## src/rtl/alias_reduction_pkg.sv

```systemverilog
// Shared definitions for the alias-reduction engine: FSM state encoding,
// butterfly geometry, coefficient format and sample-RAM address helpers.
package alias_reduction_pkg;

  localparam int BUTTERFLIES         = 8;
  localparam int SAMPLES_PER_SUBBAND = 18;
  localparam int COEF_FRAC_BITS      = 17;
  localparam int ADDR_W              = 10;

  typedef enum logic [2:0] {
    IDLE,
    RD_U,
    RD_D,
    MULT,
    WR_U,
    WR_D,
    DONE
  } state_e;

  // Upper butterfly operand: last sample of subband sb-1, walking downwards.
  function automatic logic [ADDR_W-1:0] up_addr(input logic [ADDR_W-1:0] sb,
                                                input logic [2:0]        i);
    return ADDR_W'(sb * ADDR_W'(SAMPLES_PER_SUBBAND)) - ADDR_W'(1)
           - {{(ADDR_W-3){1'b0}}, i};
  endfunction

  // Lower butterfly operand: first sample of subband sb, walking upwards.
  function automatic logic [ADDR_W-1:0] dn_addr(input logic [ADDR_W-1:0] sb,
                                                input logic [2:0]        i);
    return ADDR_W'(sb * ADDR_W'(SAMPLES_PER_SUBBAND))
           + {{(ADDR_W-3){1'b0}}, i};
  endfunction

endpackage

```

## src/rtl/alias_reduction_engine_dp.sv

```systemverilog
// Butterfly datapath: holds bu/cs/ca operands, forms the two cross products
// at full precision, rounds half-up at bit 16, shifts by 17 and saturates.
// u' is produced combinationally while bd sits on the RAM read port; d' is
// registered at the same time so it can be written one cycle after u'.
module alias_butterfly_dp #(
  parameter int DATA_WIDTH = 18
) (
  input  logic                  clk,
  input  logic                  reset_n,
  input  logic                  load_u_i,
  input  logic                  load_d_i,
  input  logic [DATA_WIDTH-1:0] rdata_i,
  input  logic [DATA_WIDTH-1:0] cs_i,
  input  logic [DATA_WIDTH-1:0] ca_i,
  output logic [DATA_WIDTH-1:0] u_res_o,
  output logic [DATA_WIDTH-1:0] d_res_o
);
  import alias_reduction_pkg::*;

  // One spare bit above the product width so the sum/difference never wraps.
  localparam int PW = 2 * DATA_WIDTH + 1;
  localparam logic signed [PW-1:0] ROUND_BIAS = PW'(1) << (COEF_FRAC_BITS - 1);
  localparam logic signed [PW-1:0] MAXV       = (PW'(1) << (DATA_WIDTH - 1)) - PW'(1);
  localparam logic signed [PW-1:0] MINV       = ~MAXV;

  logic [DATA_WIDTH-1:0] bu_q, cs_q, ca_q, d_q;
  logic signed [PW-1:0]  bu_x, bd_x, cs_x, ca_x;
  logic signed [PW-1:0]  u_sum, d_sum;

  function automatic logic [DATA_WIDTH-1:0] round_sat(input logic signed [PW-1:0] v);
    logic signed [PW-1:0] r;
    r = (v + ROUND_BIAS) >>> COEF_FRAC_BITS;
    if (r > MAXV) return MAXV[DATA_WIDTH-1:0];
    if (r < MINV) return MINV[DATA_WIDTH-1:0];
    return r[DATA_WIDTH-1:0];
  endfunction

  assign bu_x = {{(PW-DATA_WIDTH){bu_q[DATA_WIDTH-1]}}, bu_q};
  assign bd_x = {{(PW-DATA_WIDTH){rdata_i[DATA_WIDTH-1]}}, rdata_i};
  assign cs_x = {{(PW-DATA_WIDTH){cs_q[DATA_WIDTH-1]}}, cs_q};
  assign ca_x = {{(PW-DATA_WIDTH){ca_q[DATA_WIDTH-1]}}, ca_q};

  assign u_sum = bu_x * cs_x - bd_x * ca_x;
  assign d_sum = bd_x * cs_x + bu_x * ca_x;

  assign u_res_o = round_sat(u_sum);
  assign d_res_o = d_q;

  // Capture the upper sample with its coefficients, later the rounded d'.
  always_ff @(posedge clk or negedge reset_n) begin
    if (!reset_n) begin
      bu_q <= '0;
      cs_q <= '0;
      ca_q <= '0;
      d_q  <= '0;
    end else begin
      if (load_u_i) begin
        bu_q <= rdata_i;
        cs_q <= cs_i;
        ca_q <= ca_i;
      end
      if (load_d_i) begin
        d_q <= round_sat(d_sum);
      end
    end
  end

endmodule

```

## src/rtl/alias_reduction_engine.sv

```systemverilog
// Alias-reduction engine top: granule FSM, boundary/butterfly counters and
// sample-RAM / coefficient-ROM address generation. Five cycles per butterfly.
// Optional macro ALIAS_REDUCTION_MIXED_EN: short+mixed granules process only
// boundary 1; without it mixed_block is ignored and short granules are skipped.
module alias_reduction_engine #(
  parameter int NUM_SUBBANDS = 32,
  parameter int DATA_WIDTH   = 18
) (
  input  logic                  clk,
  input  logic                  reset_n,
  input  logic                  start,
  input  logic                  short_block,
  input  logic                  mixed_block,
  output logic                  busy,
  output logic                  done,
  output logic                  coef_enable,
  output logic [2:0]            coef_index,
  input  logic [DATA_WIDTH-1:0] cs_data,
  input  logic [DATA_WIDTH-1:0] ca_data,
  output logic [9:0]            ram_addr,
  output logic                  ram_rd_en,
  input  logic [DATA_WIDTH-1:0] ram_rdata,
  output logic                  ram_wr_en,
  output logic [DATA_WIDTH-1:0] ram_wdata
);
  import alias_reduction_pkg::*;

  localparam int              SB_W    = $clog2(NUM_SUBBANDS);
  localparam logic [SB_W-1:0] LAST_SB = SB_W'(NUM_SUBBANDS - 1);
  localparam logic [2:0]      LAST_I  = 3'(BUTTERFLIES - 1);

  state_e                state_q, state_d;
  logic [SB_W-1:0]       sb_q, sb_d;
  logic [2:0]            i_q, i_d;
  logic [ADDR_W-1:0]     ram_addr_q, ram_addr_d;
  logic [DATA_WIDTH-1:0] ram_wdata_q, ram_wdata_d;
  logic [2:0]            coef_index_q, coef_index_d;
  logic [SB_W-1:0]       last_sb;
  logic                  take_granule;
  logic                  load_u, load_d;
  logic [DATA_WIDTH-1:0] u_res, d_res;

`ifdef ALIAS_REDUCTION_MIXED_EN
  logic mixed_q, mixed_d;
  assign last_sb = mixed_q ? SB_W'(1) : LAST_SB;
`else
  logic unused_mixed;
  assign unused_mixed = mixed_block;
  assign last_sb      = LAST_SB;
`endif

  // Strobes and status decode straight from the state register.
  assign busy        = (state_q != IDLE) && (state_q != DONE);
  assign done        = (state_q == DONE);
  assign ram_rd_en   = (state_q == RD_U) || (state_q == RD_D);
  assign coef_enable = (state_q == RD_U);
  assign ram_wr_en   = (state_q == WR_U) || (state_q == WR_D);
  assign ram_addr    = ram_addr_q;
  assign ram_wdata   = ram_wdata_q;
  assign coef_index  = coef_index_q;

  alias_butterfly_dp #(
    .DATA_WIDTH(DATA_WIDTH)
  ) u_dp (
    .clk     (clk),
    .reset_n (reset_n),
    .load_u_i(load_u),
    .load_d_i(load_d),
    .rdata_i (ram_rdata),
    .cs_i    (cs_data),
    .ca_i    (ca_data),
    .u_res_o (u_res),
    .d_res_o (d_res)
  );

  // Next state, counters and the held address/data/index registers.
  always_comb begin
    state_d      = state_q;
    sb_d         = sb_q;
    i_d          = i_q;
    ram_addr_d   = ram_addr_q;
    ram_wdata_d  = ram_wdata_q;
    coef_index_d = coef_index_q;
    take_granule = 1'b0;
    load_u       = 1'b0;
    load_d       = 1'b0;
`ifdef ALIAS_REDUCTION_MIXED_EN
    mixed_d      = mixed_q;
`endif
    case (state_q)
      IDLE: begin
        if (start) begin
`ifdef ALIAS_REDUCTION_MIXED_EN
          take_granule = !short_block || mixed_block;
          mixed_d      = short_block && mixed_block;
`else
          take_granule = !short_block;
`endif
          if (take_granule) begin
            state_d      = RD_U;
            sb_d         = SB_W'(1);
            i_d          = 3'd0;
            ram_addr_d   = up_addr(ADDR_W'(1), 3'd0);
            coef_index_d = 3'd0;
          end else begin
            state_d = DONE;
          end
        end
      end
      RD_U: begin
        state_d    = RD_D;
        ram_addr_d = dn_addr(ADDR_W'(sb_q), i_q);
      end
      RD_D: begin
        state_d = MULT;
        load_u  = 1'b1;
      end
      MULT: begin
        state_d     = WR_U;
        load_d      = 1'b1;
        ram_addr_d  = up_addr(ADDR_W'(sb_q), i_q);
        ram_wdata_d = u_res;
      end
      WR_U: begin
        state_d     = WR_D;
        ram_addr_d  = dn_addr(ADDR_W'(sb_q), i_q);
        ram_wdata_d = d_res;
      end
      WR_D: begin
        if ((i_q == LAST_I) && (sb_q == last_sb)) begin
          state_d = DONE;
        end else begin
          if (i_q == LAST_I) begin
            sb_d = sb_q + SB_W'(1);
            i_d  = 3'd0;
          end else begin
            i_d = i_q + 3'd1;
          end
          state_d      = RD_U;
          ram_addr_d   = up_addr(ADDR_W'(sb_d), i_d);
          coef_index_d = i_d;
        end
      end
      DONE: begin
        state_d = IDLE;
        sb_d    = SB_W'(1);
        i_d     = 3'd0;
      end
      default: state_d = IDLE;
    endcase
  end

  // State and held-output registers; reset aborts any granule in flight.
  always_ff @(posedge clk or negedge reset_n) begin
    if (!reset_n) begin
      state_q      <= IDLE;
      sb_q         <= SB_W'(1);
      i_q          <= 3'd0;
      ram_addr_q   <= '0;
      ram_wdata_q  <= '0;
      coef_index_q <= 3'd0;
`ifdef ALIAS_REDUCTION_MIXED_EN
      mixed_q      <= 1'b0;
`endif
    end else begin
      state_q      <= state_d;
      sb_q         <= sb_d;
      i_q          <= i_d;
      ram_addr_q   <= ram_addr_d;
      ram_wdata_q  <= ram_wdata_d;
      coef_index_q <= coef_index_d;
`ifdef ALIAS_REDUCTION_MIXED_EN
      mixed_q      <= mixed_d;
`endif
    end
  end

endmodule
```

## config.mk

```make
export PLATFORM = asap7
export DESIGN_NAME = alias_reduction_engine
export DESIGN_NICKNAME = d
export VERILOG_FILES = /design/src/rtl/alias_reduction_pkg.sv /design/src/rtl/alias_reduction_engine_dp.sv /design/src/rtl/alias_reduction_engine.sv
export SDC_FILE = /design/constraint.sdc
export NUM_CORES = 2
export LEC_CHECK = 0
export ABC_CLOCK_PERIOD_IN_PS = 2840
export BUFFER_PORTS_ARGS = -buffer_cell BUFx3_ASAP7_75t_R
export CAP_MARGIN = 20
export CORE_ASPECT_RATIO = 0.9
export CORE_MARGIN = 1.5
export CORE_UTILIZATION = 35
export CORNER = TC
export DETAILED_ROUTE_END_ITERATION = 7
export GPL_TIMING_DRIVEN = 0
export PLACE_DENSITY_LB_ADDON = 0.05
export SLEW_MARGIN = 20
export SYNTH_ARGS = -nofsm -noshare
export SYNTH_HDL_FRONTEND = slang
export SYNTH_SLANG_ARGS = --single-unit
```

## constraint.sdc

```tcl
# times in ps, capacitances in fF
create_clock -name clk -period 2840 [get_ports clk]
set_input_delay 426 -clock clk [delete_from_list [all_inputs] [get_ports clk]]
set_output_delay 426 -clock clk [all_outputs]
set_load 0.5 [all_outputs]
```

==> flow_summary.yaml <==
die:
  start_util_pct: 35.27
  num_rows: 175
  die_area_sq_um: 2828
  die_height_um: 50.60
  io_pins: 95
  core_region_area_sq_um: 2498
  die_width_um: 55.89
cts:
  holdBufCountCts: 0
  cts.clk_slew.worst_paths_ps: 11
  cts_tree: "built"
  cts-root-buf: "BUFx16f"
  cts_made_buffers: 25
  cts.sinks: 114
  htree_levels: 4
  ctsResizeCount: 0
  clockBufferDepth: 3
  cts_setup_buffers: 0
  clk_latency_ps: 86
detailed_routing:
  drc: 0
  vias: 65700
  first_pass_iters: 5
  detail_route.vias_per_cell: 7.426
  drt-initial-drc-count: 1411
  wl_per_cell_um: 3.174
  finalWirelength_um: 28080
  drtAntennaViolNets: 0
final_layout:
  num_antenna_cells: 0
  instances_no_fill: 8847
  finish.net_count: 9554
  areaGrowthSynthToFinish_pct: 4.286
  fillCellCount: 13560
  fin_area_sq_um: 918.8
  drive_gt1_share_pct: 34.76
timing:
  setup_viol: 0
  slew_violations: 0
  setup_tns_ps: 0
  rsz0062_at_grt: "no"
  max_clock_freq_mhz: 538.6
  post-route-min-period_ps: 1857
  worstMarginPinSlew_ps: 210.2
  max_slew_margin_pct: 34.32
  post-route-period-util_pct: 65.38
  hold_viol: 0
  fin_skew_ps: 10.42
setup_path:
  worst-path-stages: 38
  timing.rr.start: "u_dp.bu_q[2]$_DFFE_PN0P_"
  critPathBufInv: 11
  crit_path_start_kind: "input port"
  worstRegToRegCells: 37
  arrival_ps: 1915
  r2r_end: "u_dp.d_res_o[4]$_DFFE_PN0P_"
  crit_family: "adder cells"
  required_ps: 2898
  cp-startpoint: "ram_rdata[1]"
  setup.worst_path.end: "u_dp.d_res_o[4]$_DFFE_PN0P_"
  r2r_slack_ps: 1166
  crit_type: "input port to flip-flop"
  end_kind: "flip-flop"
  cp_common_cell: "FAx1"
  crit_slowest_cell: "FAx1"
  cp_max_fo: 10
  critPathMaxStageDelay_ps: 103
global_routing:
  grt_max_degree: 44
  grt_overflow: 0
  grt_pass1_vias: 59740
  grt_usage_pct: 11.87
  grt_pass1_wl_um: 40250
status:
  status: "finished, final reports clean"
yosys:
  yosysWarnings: 1
  synth_area_sq_um: 881.1
  syn_inst: 8096
  ys_seq_area_share_pct: 4.905
  syn_avg_cell_area_sq_um: 0.1088
  synth_area_leaders: "FAx1 27%, INVx1 10%, NOR2x1 8.8%"
  synth_area_leader_cell: "FAx1"
  synthFlopType: "DFFASRHQNx1"
  synth_cell_types: 54
  ys_ff_latch: 114
  synth-async-reset-ratio_pct: 100.0
  yosysTopAreaCellShare_pct: 27.31
place:
  dp_cells: 8816
  portBuffers: 78
  post-dp-hpwl_um: 24510
  dpl_cell_area_sq_um: 909.1
  place.gp.congestion: 0.6289
worst_hold_path:
  hold_class: "flip-flop to flip-flop"
flow_run:
  maxCapViolCount: 0
[synth_stat cells (all sizes together), types with 10 or more instances]
library cell,instances
AND2,811
AND3,106
AND4,37
AND5,12
AO21,248
AO211,28
AO221,42
AO31,15
AO32,26
AOI21,56
AOI211,19
BUF,384
DFFASRHQN,114
FA,1179
INV,2038
MAJ,227
NAND2,249
NAND3,11
NOR2,888
OA21,166
OA211,102
OA222,11
OA31,10
OAI21,59
OAI22,11
OR2,209
OR3,139
OR4,63
XNOR2,440
XOR2,347
[worst reg2reg max path: cells and delay by family, from the launching register on]
| family | cells | stage delay [ps] |
|---|---|---|
| buffers and inverters | 11 | 497 |
| AOI/OAI and AO/OA | 13 | 398 |
| adders and majority gates | 4 | 364 |
| and+or+nand+nor | 6 | 189 |
| xor gates and xnor gates | 3 | 121 |
| DFF | 1 | 83 |
[cell type report]
| class | count | area, sq um | share of cell area (%) |
|---|---|---|---|
| timing repair buffer | 80 | 7.727 | 0.8410 |
| tie | 114 | 4.986 | 0.5427 |
| inverter | 2038 | 89.26 | 9.714 |
| clock buffer | 31 | 9.725 | 1.058 |
| tap | 527 | 15.37 | 1.672 |
| buffer | 384 | 28.68 | 3.121 |
| sequential | 114 | 43.22 | 4.703 |
| multi-input combinational | 5559 | 719.9 | 78.35 |
[stage by stage]
stage | hold WS [ps] | setup slack [ps] | util (%)
floorplan | 55.07 | 1165 | -
global placement | 56.60 | 904.3 | 36.36
finish | 56.58 | 983.2 | 36.78
CTS | 56.95 | 992.6 | 36.78
detailed placement | 57.02 | 904.3 | 36.40
global route | 57.88 | 922.6 | 36.78
[placed cells by master (no fill, tap or decap), types with 12 or more instances in the layout]
master	count
AND2x2	810
AND3x1	106
AND4x1	36
AND5x1	12
AO211x2	28
AO21x1	247
AO221x1	32
AO31x2	15
AO32x1	26
AOI211x1	19
AOI21x1	56
BUFx16f	17
BUFx2	368
BUFx3	88
DFFASRHQNx1	114
FAx1	1179
INVx1	2032
MAJx2	227
NAND2x1	248
NOR2x1	888
OA211x2	102
OA21x2	166
OAI21x1	59
OR2x2	209
OR3x1	139
OR4x1	63
TIEHIx1	114
XNOR2x2	435
XOR2x2	347
[routing by layer]
layer	track usage (%)	part of all wire, %	wire [um]	vias to the layer above
M6	0.01285	0.021	6	2
M4	4.457	11	3003	199
M2	29.32	41	11580	40170
M7	0	0.0036	1	-
M5	0.9568	1.1	310	10
M1	-	-	-	21830
M3	23.11	47	13180	3492
[worst min path at each step]
stage          slack (ps)  cells after the start                        end                       from
6_report               57                      1  coef_index[2]$_DFFE_PN0P_  coef_index[2]$_DFFE_PN0P_
2_1_floorplan          55                      1  coef_index[2]$_DFFE_PN0P_  coef_index[2]$_DFFE_PN0P_
4_1_cts                57                      1  coef_index[2]$_DFFE_PN0P_  coef_index[2]$_DFFE_PN0P_
3_3_place_gp           57                      1   ram_wdata[6]$_DFFE_PN0P_   ram_wdata[6]$_DFFE_PN0P_
3_5_place_dp           57                      1  coef_index[2]$_DFFE_PN0P_  coef_index[2]$_DFFE_PN0P_
5_1_grt                58                      1  coef_index[2]$_DFFE_PN0P_  coef_index[2]$_DFFE_PN0P_
[state kept, by name (all words and copies together) (netlist names)]
register	count
i_q	3
u_dp.bu_q	18
u_dp.cs_q	18
u_dp.d_res_o	18
u_dp.ca_q	18
coef_index	3
ram_addr	10
ram_wdata	18
state_q	3
sb_q	5
[kinds of logic after synthesis]
kind of cell / after synthesis / synth area share [%]
and+or+nand+nor: 2539 / 25.62
buffers and inverters: 2422 / 13.39
adders and majority gates: 1406 / 30.69
AOI/OAI and AO/OA: 827 / 11.06
xor gates and xnor gates: 787 / 14.33
DFF: 114 / 4.905
other: 1 / 0.004964
Power is not shown: default switching activity piles up to over one toggle a cycle in this logic, so the estimate is an artifact.
